File: config.mk
export PLATFORM = asap7
export DESIGN_NAME = set_ctl
export DESIGN_NICKNAME = d
export VERILOG_FILES = /design/src/rtl/set_ctl.sv
export SDC_FILE = /design/constraint.sdc
export NUM_CORES = 1
export LEC_CHECK = 0
export ABC_AREA = 1
export ABC_CLOCK_PERIOD_IN_PS = 240
export BUFFER_PORTS_ARGS = -buffer_cell BUFx4_ASAP7_75t_R
export CORE_ASPECT_RATIO = 0.6
export CORE_UTILIZATION = 58
export CORNER = TC
export CTS_BUF_LIST = BUFx4_ASAP7_75t_R BUFx8_ASAP7_75t_R BUFx16f_ASAP7_75t_R
export CTS_CLUSTER_DIAMETER = 8
export DETAILED_ROUTE_END_ITERATION = 8
export HOLD_SLACK_MARGIN = 8.0
export PLACE_DENSITY = 0.92
export SLEW_MARGIN = 20
export SYNTH_ARGS = -nofsm -noshare
export SYNTH_HDL_FRONTEND = slang
export SYNTH_SLANG_ARGS = --single-unit
export TNS_END_PERCENT = 10
File: constraint.sdc
# times in ps, capacitances in fF
create_clock -name CLK -period 240 [get_ports CLK]
set_input_delay 24 -clock CLK [delete_from_list [all_inputs] [get_ports CLK]]
set_output_delay 24 -clock CLK [all_outputs]
set_load 2 [all_outputs]
File: src/rtl/set_ctl.sv
// ---------------------------------------------------------------------------
// set_ctl -- slow-peripheral settings register with guarded, deferred update.
//
// A settings-space write (BACT && SetCSWR) carries a configuration word on the
// address lines. The word is staged in a shadow register. It is applied only
// once the bus is sampled idle, so the slowdown controls never change in the
// middle of a bus cycle.
//
// Build option (define the macro to enable it):
//   SET_LOCK_EN  The configuration write must be preceded by a key write
//                (A == KEY) that arms the block for ARM_WIN cycles. When the
//                macro is not defined, any write is staged directly, there is
//                no key check, and Armed is tied low.
//
// Ports:
//   CLK          in   system clock; all state changes on the rising edge
//   nPOR         in   asynchronous active-low reset
//   BACT         in   bus cycle active
//   A[AW:1]      in   address lines carrying the config word (AW = NCH+TW)
//   SetCSWR      in   settings-space write select
//   SlowEn       out  per-channel slow enables; A[NCH:1] -> SlowEn[NCH-1:0]
//   SlowTimeout  out  slow timeout field; A[AW:NCH+1]
//   CfgStrobe    out  one-cycle pulse on the cycle new settings take effect
//   Armed        out  high while the block is armed by a key write
//   Reject       out  one-cycle pulse when a write is discarded
// ---------------------------------------------------------------------------
module set_ctl #(
  parameter int              NCH     = 7,
  parameter int              TW      = 4,
  parameter logic [TW-1:0]   TO_RST  = 4'd3,
  parameter logic [NCH-1:0]  EN_RST  = '1,
  parameter logic [NCH+TW-1:0] KEY   = 11'h5A5,
  parameter int              ARM_WIN = 15
) (
  input  logic              CLK,
  input  logic              nPOR,
  input  logic              BACT,
  input  logic [NCH+TW:1]   A,
  input  logic              SetCSWR,
  output logic [NCH-1:0]    SlowEn,
  output logic [TW-1:0]     SlowTimeout,
  output logic              CfgStrobe,
  output logic              Armed,
  output logic              Reject
);

  localparam int AW = NCH + TW;

  // Elaboration-time guard on the parameter ranges.
  if (ARM_WIN < 1 || ARM_WIN > 65535 || KEY > {AW{1'b1}}) begin : g_bad_param
    $error("set_ctl: ARM_WIN must be 1..65535 and KEY must fit in AW bits");
  end

  typedef enum logic [1:0] {
    ST_LOCKED = 2'd0,
    ST_ARMED  = 2'd1,
    ST_PEND   = 2'd2
  } state_e;

  // -------------------------------------------------------------------------
  // Request capture: one event per bus cycle, however long the strobe is.
  // -------------------------------------------------------------------------
  logic          wr_req_q;
  logic          wr_req_dly_q;
  logic [AW:1]   ar_q;
  logic          wr_pulse;

  // NOTE: sequential state uses non-blocking assignments so every flop samples
  // the pre-edge values of the others, independent of statement order.
  always_ff @(posedge CLK or negedge nPOR) begin
    if (!nPOR) begin
      wr_req_q     <= 1'b0;
      wr_req_dly_q <= 1'b0;
      ar_q         <= '0;
    end else begin
      wr_req_q     <= BACT && SetCSWR;
      wr_req_dly_q <= wr_req_q;
      // Latch the address only on the first sampled edge of the write.
      if (BACT && SetCSWR && !wr_req_q) begin
        ar_q <= A;
      end
    end
  end

  assign wr_pulse = wr_req_q && !wr_req_dly_q;

  // -------------------------------------------------------------------------
  // Control FSM
  // -------------------------------------------------------------------------
  state_e          state_q,   state_d;
  logic [AW:1]     shadow_q,  shadow_d;
  logic [NCH-1:0]  slow_en_q, slow_en_d;
  logic [TW-1:0]   timeout_q, timeout_d;
  logic            strobe_q,  strobe_d;
  logic            reject_q,  reject_d;

`ifdef SET_LOCK_EN
  localparam int            CW        = $clog2(ARM_WIN + 1);
  localparam logic [CW-1:0] ARM_WIN_C = CW'(ARM_WIN);

  logic [CW-1:0] cnt_q, cnt_d;
  logic          armed_q;
  logic          key_hit;

  assign key_hit = (ar_q == KEY);
`endif

  // NOTE: every always_comb output gets a default before the case statement;
  // a path that leaves one unassigned would infer a latch.
  always_comb begin
    state_d   = state_q;
    shadow_d  = shadow_q;
    slow_en_d = slow_en_q;
    timeout_d = timeout_q;
    strobe_d  = 1'b0;
    reject_d  = 1'b0;
`ifdef SET_LOCK_EN
    cnt_d     = cnt_q;
`endif

    case (state_q)
      ST_LOCKED: begin
        if (wr_pulse) begin
`ifdef SET_LOCK_EN
          if (key_hit) begin
            state_d = ST_ARMED;
            cnt_d   = ARM_WIN_C;
          end else begin
            reject_d = 1'b1;
          end
`else
          shadow_d = ar_q;
          state_d  = ST_PEND;
`endif
        end
      end

`ifdef SET_LOCK_EN
      ST_ARMED: begin
        // A write takes priority over window expiry in the same cycle.
        if (wr_pulse) begin
          if (key_hit) begin
            cnt_d = ARM_WIN_C;
          end else begin
            shadow_d = ar_q;
            cnt_d    = '0;
            state_d  = ST_PEND;
          end
        end else if (cnt_q <= CW'(1)) begin
          // The count is about to reach zero: disarm silently, no wrap.
          cnt_d   = '0;
          state_d = ST_LOCKED;
        end else begin
          cnt_d = cnt_q - CW'(1);
        end
      end
`endif

      ST_PEND: begin
        // Writes while a config is pending are dropped; the shadow is kept.
        if (wr_pulse) begin
          reject_d = 1'b1;
        end
        if (!BACT) begin
          slow_en_d = shadow_q[NCH:1];
          timeout_d = shadow_q[AW:NCH+1];
          strobe_d  = 1'b1;
          state_d   = ST_LOCKED;
        end
      end

      default: state_d = ST_LOCKED;
    endcase
  end

  always_ff @(posedge CLK or negedge nPOR) begin
    if (!nPOR) begin
      state_q   <= ST_LOCKED;
      shadow_q  <= '0;
      slow_en_q <= EN_RST;
      timeout_q <= TO_RST;
      strobe_q  <= 1'b0;
      reject_q  <= 1'b0;
`ifdef SET_LOCK_EN
      cnt_q     <= '0;
      armed_q   <= 1'b0;
`endif
    end else begin
      state_q   <= state_d;
      shadow_q  <= shadow_d;
      slow_en_q <= slow_en_d;
      timeout_q <= timeout_d;
      strobe_q  <= strobe_d;
      reject_q  <= reject_d;
`ifdef SET_LOCK_EN
      cnt_q     <= cnt_d;
      armed_q   <= (state_d == ST_ARMED);
`endif
    end
  end

  assign SlowEn      = slow_en_q;
  assign SlowTimeout = timeout_q;
  assign CfgStrobe   = strobe_q;
  assign Reject      = reject_q;
`ifdef SET_LOCK_EN
  assign Armed       = armed_q;
`else
  assign Armed       = 1'b0;
`endif

endmodule
# Word-level counts from Yosys, hierarchy flattened
# Cells that the tools add are included.
# W data, S select, Z words.
dict set report op_classes {
  eq_ne 3
  muxes 7
  bitwise 1
  n_reduce_logical 9
}
# cell count
set op_table {}
lappend op_table {{$reduce_and A2 Y1} 3}
lappend op_table {{$mux W1} 4}
lappend op_table {{$mux W2} 2}
lappend op_table {{$ne A2 B2 Y1 const B} 2}
lappend op_table {{$pmux W2 S2} 1}
lappend op_table {{$logic_and A1 B1 Y1} 3}
lappend op_table {{$eq A2 B2 Y1 const B} 1}
lappend op_table {{$logic_not A1 Y1} 2}
lappend op_table {{$logic_not A2 Y1} 1}
lappend op_table {{$not A1 Y1} 1}
dict set report totals {
  register_bits 39
  input_bits 15
  output_inout_bits 14
}

# Longest topological paths before layout
# Gate-level depths: netlist (run 1).
dict set report depth {
  depth_word 4
  ltp_mapped 5
  depth_no_buf 4
}

# Worst setup path after synthesis (run 1)
# No wires, ideal clock.
dict set report synth_path {
  path_type {register to register}
  start {register wr_req_q}
  end {register shadow_q[10] (netlist name)}
  setup_ps 20.8
  arrival_time_ps 170.5
  path_slack_ps 48.6
  path_stages_with_launch 6
  synth_period_minus_slack_ps 191.4
  cell_sequence {DFFASRHQNx1 INVx4 NAND2x2 BUFx12f OAI21x1 NAND2x2}
}
dict set report synth_between {
  elab_chain_len 2
}
# item line
set synth_lines {}
lappend synth_lines {{start, declared} 63} ;# logic wr_req_q;
lappend synth_lines {{start signal, assigned} 76} ;# wr_req_q <= BACT && SetCSWR;
lappend synth_lines {{$logic_and A1 B1 Y1} 85} ;# assign wr_pulse = wr_req_q && !wr_req_dly_q;
lappend synth_lines {{$reduce_and A2 Y1 (no line)} --}
lappend synth_lines {{end signal, assigned} 190} ;# shadow_q <= shadow_d;
lappend synth_lines {{end, declared} 91} ;# logic [AW:1] shadow_q, shadow_d;
# Every way passes these cells.
# A chain may end at the register's enable or synchronous reset.

# Worst setup path in the final report (run 1)
dict set report layout_path {
  start {register wr_req_q}
  end {register shadow_q[9] (netlist name)}
}
# Same word-level chain as after synthesis.

==> results of run 1 <==
-- tightest hold or removal path, cell delays in order --
cell	delay, ps
BUFx2	15
BUFx4	24
INVx1	9
OAI21x1	9
-- sequential cells by signal, summed over array words and instances (netlist names) --
name,flops
CfgStrobe,1
Reject,1
SlowEn,7
SlowTimeout,4
ar_q,11
shadow_q,11
state_q,1
wr_req_dly_q,1
wr_req_q,1
-- synth_stat cells --
cell type    instances
OAI21x1             44
INVx2                1
BUFx12f              2
BUFx3                2
INVx1               48
DFFASRHQNx1         38
NAND2x2             13
NOR2x2               1
BUFx4f               2
NOR2x1               2
TIELOx1              1
INVx3                1
INVx4                2
BUFx2                2
TIEHIx1              1
NAND3x1             11
BUFx6f               4
AO21x1              12
NAND2x1              2
-- area by class of cell --
cell class | instances | area (µm²)
repair buffers | 45 | 4.10
clock buffers | 6 | 0.685
tie cells | 39 | 1.71
inverters | 52 | 2.41
multi-input cells | 85 | 10.3
well taps | 38 | 1.11
flip-flops and latches | 38 | 14.4
fillers | 262 | 11.8
-- where the power goes --
group	switching [mW]	internal, mW
registers	0.0252	0.204
clock network	0.0550	0.0517
logic	0.103	0.0832
-- path summary, 6_finish.rpt --
check / from / end / slack [ps] / depth (start not counted)
worst max-delay path: wr_req_q / shadow_q[9] / 38 / 3
worst min-delay path: A[1] / ar_q[1] / 10 / 4
worst max register to register: wr_req_q / shadow_q[9] / 38 / 3
worst min register to register: shadow_q[11] / SlowTimeout[3] / 55 / 1
max in group asynchronous: nPOR / ar_q[3] / 132 / 5
min in group asynchronous: nPOR / SlowEn[6] / 18 / 4
-- layer usage --
layer  track usage  up-vias  wire, µm
M1               -      680         -
M2           0.144      877       154
M3           0.132       79       197
M4          0.0297       15        39
M5          0.0187        0        11
M6               0        0         0
M7               0        -         0
-- cell usage in the layout (no fill, tap or decap), drive strengths merged --
master and count:
INV 52, BUF 51, OAI21 44, DFFASRHQN 38, TIEHI 38, NAND2 15
AO21 12, NAND3 11, NOR2 3, TIELO 1
-- logic make-up (layout without fill, tap and decap cells) --
family	count (synthesis)	in the layout	share of synthesized area
buffers and inverters	64	103	0.141
AO/OA/AOI/OAI	56	56	0.214
flip-flops	38	38	0.498
AND/OR/NAND/NOR	29	29	0.144
other	2	39	0.00303
-- through the flow --
step | area, µm² | utilization | std cells
6_report | 34.7 | 0.747 | 303
2_1_floorplan | 30.5 | - | 226
5_1_grt | 34.7 | 0.747 | 303
3_5_place_dp | 32.9 | 0.707 | 281
4_1_cts | 34.7 | 0.745 | 302
3_3_place_gp | 32.9 | 0.707 | 281
==> impl_metrics.csv, run 1 <==
group,metric,value,unit
critical_path,critPathMaxStageDelay,89,ps
logic_synthesis,ys_types,19,
die,die_h,7.47,µm
place,dp_hpwl,294,µm
timing,max_freq,4950,MHz
critical_path,crit_path_end_kind,"register",
detailed_routing,drc_errors,0,
detailed_routing,drt_first_iter_violations,22,
place,place.gp.congestion,0.490,
critical_path,cp.arrival,239,ps
clock_tree,numCtsBuffers,5,
die,die_w,11.1,µm
logic_synthesis,synth_area_per_cell,0.153,µm²
logic_synthesis,yosysTopAreaCell,"DFFASRHQNx1",
clock_tree,cts_sinks,38,
power_and_ir_drop,p_total,0.523,mW
critical_path,criticalPathCategory,"register to register",
clock_tree,h-tree-depth,2,
clock_tree,ctsHoldBuffers,15,
timing,setup_viol,0,
global_routing,grtUsageTotal,0.0662,
critical_path,cp_max_fo,12,
global_routing,grt_pass1_wl,716,µm
layout,nets,281,
clock_tree,clk_latency,54,ps
power_and_ir_drop,ir_drop,5640,µV
global_routing,overflow,0,
detailed_routing,routed_wirelength,402,µm
critical_path,crit_required,277,ps
logic_synthesis,synth_area_leaders,"DFFASRHQNx1 50%, OAI21x1 18%, INVx1 7.3%, NAND2x2 6.6%, NAND3x1 6.1%",
clock_tree,cts.clk_slew.worst_paths,21,ps
timing,setup_ws,38.1,ps
power_and_ir_drop,p_leak,21.6,nW
logic_synthesis,synth_top_area_share,0.498,
clock_tree,postCtsSetupBuffers,0,
die,fp.coreArea,46.5,µm²
die,fp.dieArea,83.0,µm²
timing,fin_worst_skew,2.82,ps
outcome,status,"completed",
die,ioPinCount,29,
logic_synthesis,synth-seq-cells,38,
logic_synthesis,synthesis.area,28.9,µm²
detailed_routing,vias,1651,
timing,worst_pin_slew,128,ps
detailed_routing,first_pass_iters,3,
clock_tree,cts-resized-gates,0,
logic_synthesis,postSynthCellCount,189,
detailed_routing,ant_nets,0,
critical_path,worstPathCellList,"NOR2x2 -> NAND3x1 -> NAND2x2",
timing,hold_viol_final,0,
place,port_buffers,27,
die,start_util,0.621,
detailed_routing,wl_per_cell,1.33,µm
clock_tree,cts_tree,"built",
min_path,min_path_type,"primary input to register",
clock_tree,cts_buffer_depth,2,
layout,num_antenna_cells,0,
die,rows,19,
global_routing,grt_max_degree,30,
layout,drive_above_1_share,0.260,
global_routing,grt_pass1_vias,1634,
layout,area_growth,20.2,%
critical_path,path_delay_family,"simple AND/OR/NAND/NOR gates",
timing,slew_violations,0,
logic_synthesis,synth_seq_area_share,0.498,
place,dp_slack,38.6,ps
logic_synthesis,ys_warn_count,1,
critical_path,crit_path_start_kind,"register",
power_and_ir_drop,p_per_area,15000,mW/mm²
critical_path,worstPathBufferInverterCount,0,
timing,setup_tns,0,ps
timing,min_period_over_period,0.841,
detailed_routing,avgViaCountPerCell,5.45,
timing,rsz0062_at_grt,"false",
timing,slew-limit-headroom,0.599,
critical_path,cp_slowest_cell,"DFFASRHQNx1",
timing,fin_crit,202,ps
timing,fin_hold_ws,9.68,ps
clock_tree,cts-root-buf,"BUFx4",
flow_run,max_cap_viol_count,0,
No activity file was read; power rests on OpenSTA's default activity.
==> run 2, diff against run 1 <==
--- a/config.mk
+++ b/config.mk
@@ -5,17 +5,17 @@
 export SDC_FILE = /design/constraint.sdc
 export NUM_CORES = 1
 export LEC_CHECK = 0
-export ABC_AREA = 1
-export ABC_CLOCK_PERIOD_IN_PS = 240
+export ABC_AREA = 0
+export ABC_CLOCK_PERIOD_IN_PS = 180
 export BUFFER_PORTS_ARGS = -buffer_cell BUFx4_ASAP7_75t_R
 export CORE_ASPECT_RATIO = 0.6
-export CORE_UTILIZATION = 58
+export CORE_UTILIZATION = 50
 export CORNER = TC
 export CTS_BUF_LIST = BUFx4_ASAP7_75t_R BUFx8_ASAP7_75t_R BUFx16f_ASAP7_75t_R
 export CTS_CLUSTER_DIAMETER = 8
 export DETAILED_ROUTE_END_ITERATION = 8
 export HOLD_SLACK_MARGIN = 8.0
-export PLACE_DENSITY = 0.92
+export PLACE_DENSITY = 0.87
 export SLEW_MARGIN = 20
 export SYNTH_ARGS = -nofsm -noshare
 export SYNTH_HDL_FRONTEND = slang
==> constraint.sdc (replaced) <==
# times in ps, capacitances in fF
create_clock -name CLK -period 180 [get_ports CLK]
set_input_delay 18 -clock CLK [delete_from_list [all_inputs] [get_ports CLK]]
set_output_delay 18 -clock CLK [all_outputs]
set_load 2 [all_outputs]
==> run 2 against run 1 <==
Non-clock buffer count up 9; die area down 4.4%; clock skew down 0.31 ps; synthesized area down 19%; worst hold slack better by 0.18 ps; count of clock-buffer cells in the layout unchanged; final cell count down 11%; via count down 8.2%; critical path depth up 1; synthesized cell count down 26%; sequential cell count unchanged.
==> impl_metrics.csv, run 2 <==
group,metric,value,unit
clock_tree,numCtsBuffers,5,
clock_tree,clk_latency,54,ps
place,dp_slack,-11.7,ps
logic_synthesis,synth_seq_area_share,0.613,
power_and_ir_drop,p_per_area,21200,mW/mm²
power_and_ir_drop,ir_drop,6530,µV
layout,area_growth,33.5,%
timing,fin_crit,180,ps
clock_tree,h-tree-depth,2,
flow_run,max_cap_viol_count,0,
die,rows,19,
clock_tree,cts_sinks,38,
die,fp.coreArea,45.2,µm²
timing,min_period_over_period,0.997,
power_and_ir_drop,p_leak,20.7,nW
place,place.gp.congestion,0.489,
global_routing,grtUsageTotal,0.0661,
die,die_h,7.31,µm
logic_synthesis,ys_warn_count,1,
place,port_buffers,27,
detailed_routing,routed_wirelength,395,µm
die,ioPinCount,29,
timing,max_freq,5570,MHz
logic_synthesis,yosys-top-cells-count,"38 x DFFASRHQNx1, 18 x INVx1, 12 x NAND2x1, 12 x OA21x2",
logic_synthesis,synthMostInstantiatedCell,"DFFASRHQNx1",
die,die_w,10.8,µm
detailed_routing,wl_per_cell,1.47,µm
timing,rsz0062_at_grt,"true",
place,dp_cells,237,
global_routing,overflow,0,
detailed_routing,first_pass_iters,3,
critical_path,critPathMaxStageDelay,77,ps
logic_synthesis,yosysTopAreaCell,"DFFASRHQNx1",
timing,setup_viol,0,
timing,worst_pin_slew,175,ps
outcome,status,"completed",
place,dp_hpwl,263,µm
logic_synthesis,synth_area_per_cell,0.168,µm²
logic_synthesis,synthArstFlopShare,1.00,
clock_tree,cts-root-buf,"BUFx4",
critical_path,cp_slowest_cell,"DFFASRHQNx1",
logic_synthesis,synth_area_leaders,"DFFASRHQNx1 61%, AOI21x1 5.5%, OA21x2 5.2%, AND4x1 4.8%, NAND2x1 4.5%",
clock_tree,cts.clk_slew.worst_paths,20,ps
critical_path,worstPathCellList,"NOR2x2 -> BUFx6f -> NAND2x1 -> OA21x2",
clock_tree,cts_buffer_depth,2,
logic_synthesis,ys_types,21,
logic_synthesis,synthesis.area,23.5,µm²
global_routing,grt_pass1_vias,1387,
die,fp.dieArea,79.3,µm²
min_path,min_path_type,"primary input to register",
critical_path,cp.arrival,218,ps
logic_synthesis,postSynthCellCount,140,
logic_synthesis,synth-seq-cells,38,
detailed_routing,ant_nets,0,
critical_path,criticalPathCategory,"register to register",
layout,layout_common_cells,"38 x DFFASRHQNx1, 38 x TIEHIx1, 31 x BUFx4, 21 x BUFx2, 17 x INVx1",
critical_path,crit_path_end_kind,"register",
layout,num_antenna_cells,0,
layout,nets,247,
timing,hold_viol_final,0,
layout,stdcell_count,269,
clock_tree,cts_tree,"built",
detailed_routing,avgViaCountPerCell,5.64,
layout,drive_above_1_share,0.385,
logic_synthesis,synthFlopType,"DFFASRHQNx1",
timing,fin_worst_skew,2.51,ps
global_routing,grt_pass1_wl,650,µm
global_routing,grt_max_degree,39,
critical_path,crit_required,219,ps
timing,setup_ws,0.453,ps
logic_synthesis,synth_top_area_share,0.613,
critical_path,cp_max_fo,14,
detailed_routing,drt_first_iter_violations,75,
detailed_routing,drc_errors,0,
detailed_routing,vias,1516,
timing,slew_violations,0,
timing,slew-limit-headroom,0.454,
die,start_util,0.520,
critical_path,crit_path_start_kind,"register",
## run 2: cell count changes in the layout (fill, tap and decap cells not counted), sizes merged, moves of 3 or more
| cell | before | now |
|---|---|---|
| AND3 | 0 | 4 |
| AND4 | 0 | 11 |
| AOI21 | 0 | 11 |
| BUF | 51 | 60 |
| INV | 52 | 19 |
| NAND2 | 15 | 12 |
| NAND3 | 11 | 0 |
| NOR2 | 3 | 11 |
| OA21 | 0 | 12 |
| OAI21 | 44 | 1 |
## run 2: worst max-delay path, delay by kind of cell (launching register included)
family | cells | cell delay (ps)
flip-flops | 1 | 77
AND/OR/NAND/NOR | 2 | 34
buffers and inverters | 1 | 27
AO/OA/AOI/OAI | 1 | 23
## run 2: routing by layer
layer	track usage	routed length, µm	vias up	part of all wire
M1	-	-	597	-
M2	0.146	164	821	0.42
M3	0.124	181	83	0.46
M4	0.0315	39	15	0.099
M5	0.0244	10	0	0.025
M6	0	0	0	0
M7	0	0	-	0
## run 2: worst paths after layout
kind	startpoint	endpoint	slack (ps)	depth (start not counted)
setup reg to reg	state_q[1]	SlowEn[2]	0.5	4
max in group asynchronous	nPOR	SlowEn[2]	75	3
min in group asynchronous	nPOR	CfgStrobe	29	3
hold reg to reg	shadow_q[2]	shadow_q[2]	59	1
hold / removal	A[5]	ar_q[5]	10	3
setup / recovery	state_q[1]	SlowEn[2]	0.5	4
## run 2: metrics by stage
stage	power, mW	hold WS, ps	TNS (ps)	util	cell area, µm²
2_1_floorplan	0.450	-8.67	-152	-	25.1
3_3_place_gp	0.513	39.9	-90.6	0.633	28.6
3_5_place_dp	0.517	40.7	-131	0.633	28.6
4_1_cts	0.664	8.77	-16.9	0.684	30.9
5_1_grt	0.686	8.09	-20.0	0.695	31.4
6_report	0.664	9.85	0	0.695	31.4
## run 2: layout make-up
cell class	count	area, µm²
sequential	38	14.4
fill	239	13.8
multi-input combinational	75	7.60
timing repair buffer	54	5.00
tie	39	1.71
tap	38	1.11
inverter	19	0.860
clock buffer	6	0.685
## run 2: where the power goes
| part | total, mW | internal, mW | switching (mW) |
|---|---|---|---|
| Sequential | 0.330 | 0.294 | 0.0358 |
| Clock | 0.142 | 0.0690 | 0.0732 |
| Combinational | 0.192 | 0.107 | 0.0852 |
## run 2: cell families (layout without fill, tap and decap cells)
logic type | after synthesis | in the layout | share of synthesized area
flops | 38 | 38 | 0.613
simple gates | 38 | 41 | 0.156
compound gates | 34 | 34 | 0.154
buf+inv | 28 | 79 | 0.0726
other cells | 2 | 39 | 0.00372
## run 2: timing repair
action	CTS	global route
setup buffers	0	2
hold buffers	18	3
endpoints found under the hold margin	51	3
resized for setup	2	1
cloned	3	0
pin swaps	2	3
setup endpoints to repair	12	28
==> run 3, diff against run 2 <==
--- a/config.mk
+++ b/config.mk
@@ -9,13 +9,13 @@
 export ABC_CLOCK_PERIOD_IN_PS = 180
 export BUFFER_PORTS_ARGS = -buffer_cell BUFx4_ASAP7_75t_R
 export CORE_ASPECT_RATIO = 0.6
-export CORE_UTILIZATION = 50
+export CORE_UTILIZATION = 42
 export CORNER = TC
 export CTS_BUF_LIST = BUFx4_ASAP7_75t_R BUFx8_ASAP7_75t_R BUFx16f_ASAP7_75t_R
 export CTS_CLUSTER_DIAMETER = 8
 export DETAILED_ROUTE_END_ITERATION = 8
 export HOLD_SLACK_MARGIN = 8.0
-export PLACE_DENSITY = 0.87
+export PLACE_DENSITY = 0.77
 export SLEW_MARGIN = 20
 export SYNTH_ARGS = -nofsm -noshare
 export SYNTH_HDL_FRONTEND = slang
==> run 3 against run 2 <==
The run now ends with setup timing unresolved; worst hold slack got worse by 0.051 ps; fmax fell by 4.9%; combinational power barely moved; critical path depth fell by 1; sequential share of layout area fell by 0.63 points; worst setup slack got worse by 9.2 ps; clock skew rose by 0.21 ps; final cell count rose by 2.6%; wire length fell by 5.6%; sequential power barely moved; sequential cell count did not move; critical endpoint is now shadow_q[3]; highest routed layer unchanged.
==> impl_metrics.csv, run 3 (synthesized netlist as in run 2, its figures left out) <==
group,metric,value,unit
outcome,status,"complete, but fails checks",
outcome,violations,"setup timing",
timing,max_freq,5300,MHz
timing,slew-limit-headroom,0.434,
global_routing,grt_pass1_wl,620,µm
timing,slew_violations,0,
power_and_ir_drop,p_leak,21.0,nW
layout,nets,248,
clock_tree,cts_tree,"built",
timing,fin_crit,189,ps
timing,setup_ws,-8.76,ps
clock_tree,cts-root-buf,"BUFx4",
clock_tree,h-tree-depth,2,
detailed_routing,ant_nets,0,
detailed_routing,vias,1505,
die,fp.coreArea,54.5,µm²
critical_path,critPathMaxStageDelay,74,ps
die,die_w,11.7,µm
critical_path,cp_slowest_cell,"DFFASRHQNx1",
clock_tree,cts.clk_slew.worst_paths,21,ps
place,port_buffers,27,
flow_run,max_cap_viol_count,0,
die,die_h,7.79,µm
power_and_ir_drop,ir_drop,9040,µV
clock_tree,clk_latency,55,ps
timing,worst_pin_slew,181,ps
layout,layout_common_cells,"38 x DFFASRHQNx1, 38 x TIEHIx1, 30 x BUFx4, 27 x BUFx2, 18 x INVx1",
layout,utilization,0.583,
detailed_routing,first_pass_iters,3,
global_routing,grtUsageTotal,0.0542,
timing,rsz0062_at_grt,"true",
timing,hold_viol_final,0,
place,dp_hpwl,261,µm
critical_path,worstPathBufferInverterCount,1,
detailed_routing,routed_wirelength,373,µm
global_routing,grt_max_degree,39,
place,place.gp.congestion,0.491,
timing,setup_tns,-77.6,ps
critical_path,crit_path_start_kind,"register",
timing,min_period_over_period,1.05,
detailed_routing,avgViaCountPerCell,5.45,
layout,drive_above_1_share,0.389,
global_routing,grt_pass1_vias,1388,
die,fp.dieArea,90.8,µm²
clock_tree,numCtsBuffers,5,
die,start_util,0.431,
min_path,min_path_type,"primary input to register",
timing,setup_viol,14,
die,rows,21,
detailed_routing,wl_per_cell,1.35,µm
layout,num_antenna_cells,0,
place,placed_area,28.5,µm²
power_and_ir_drop,p_per_area,22200,mW/mm²
layout,area_growth,35.4,%
critical_path,cp_max_fo,13,
layout,final_cell_area,31.8,µm²
clock_tree,cts_sinks,38,
critical_path,crit_required,230,ps
detailed_routing,drc_errors,0,
detailed_routing,drt_first_iter_violations,43,
global_routing,overflow,0,
critical_path,criticalPathCategory,"register to register",
power_and_ir_drop,p_total,0.706,mW
critical_path,path_delay_family,"flip-flops",
critical_path,worstPathCellList,"INVx1 -> AND4x1 -> AOI21x1",
timing,fin_hold_ws,9.80,ps
critical_path,cp.arrival,238,ps
clock_tree,cts_buffer_depth,2,
timing,fin_worst_skew,2.72,ps
die,ioPinCount,29,
critical_path,crit_path_end_kind,"register",
==> run 3: cell count changes in the layout (fill, tap and decap cells not counted), sizes merged <==
cell  previous run  this run
BUF             60        65
AND3             4         2
==> run 3: final cells by class <==
| class | count | area (µm²) |
|---|---|---|
| inverters | 19 | 0.846 |
| clock buffers | 8 | 1.04 |
| well taps | 42 | 1.22 |
| flip-flops and latches | 38 | 14.4 |
| tie cells | 39 | 1.71 |
| fillers | 299 | 22.7 |
| repair buffers | 57 | 5.19 |
| multi-input cells | 73 | 7.39 |
==> run 3: what timing repair did <==
action                                 in CTS  in global routing
endpoints found under the hold margin      52                  5
cloned                                      1                  0
resized for setup                           1                  3
pin swaps                                   1                  0
setup buffers                               0                  0
hold buffers                               22                  5
setup endpoints to repair                  15                 33
==> run 3: power breakdown <==
| group | switching (mW) | internal [mW] |
|---|---|---|
| registers | 0.0362 | 0.294 |
| logic | 0.0842 | 0.106 |
| clock network | 0.0800 | 0.106 |
==> run 3: per-stage QoR <==
step | cells | setup slack [ps]
finish | 276 | -8.76
CTS | 271 | -9.34
detailed placement | 240 | -12.7
floorplan | 177 | -8.79
global placement | 240 | -9.07
global route | 276 | -14.4
==> run 3: worst paths after layout <==
| path | to | slack [ps] | start | cells past startpoint |
|---|---|---|---|---|
| setup / recovery | shadow_q[3] | -9 | wr_req_q | 3 |
| hold / removal | state_q[1] | 10 | BACT | 4 |
| setup reg to reg | shadow_q[3] | -9 | wr_req_q | 3 |
| hold reg to reg | shadow_q[2] | 60 | shadow_q[2] | 1 |
| max in group asynchronous | SlowEn[4] | 70 | nPOR | 3 |
| min in group asynchronous | CfgStrobe | 26 | nPOR | 3 |
==> run 3: routing by layer <==
layer / routed length (µm) / global-route usage / up-vias / share of wire
M7: 0 / 0 / - / 0
M2: 153 / 0.122 / 826 / 0.41
M5: 7 / 0.0155 / 0 / 0.019
M1: - / - / 597 / -
M3: 166 / 0.0969 / 69 / 0.45
M4: 45 / 0.0344 / 13 / 0.12
M6: 0 / 0 / 0 / 0
==> run 3: worst register-to-register path: cells and delay by family, from the launching register on <==
family          cells  stage delay (ps)
flops               1               74
buf+inv             1               50
simple gates        1               49
compound gates      1               11
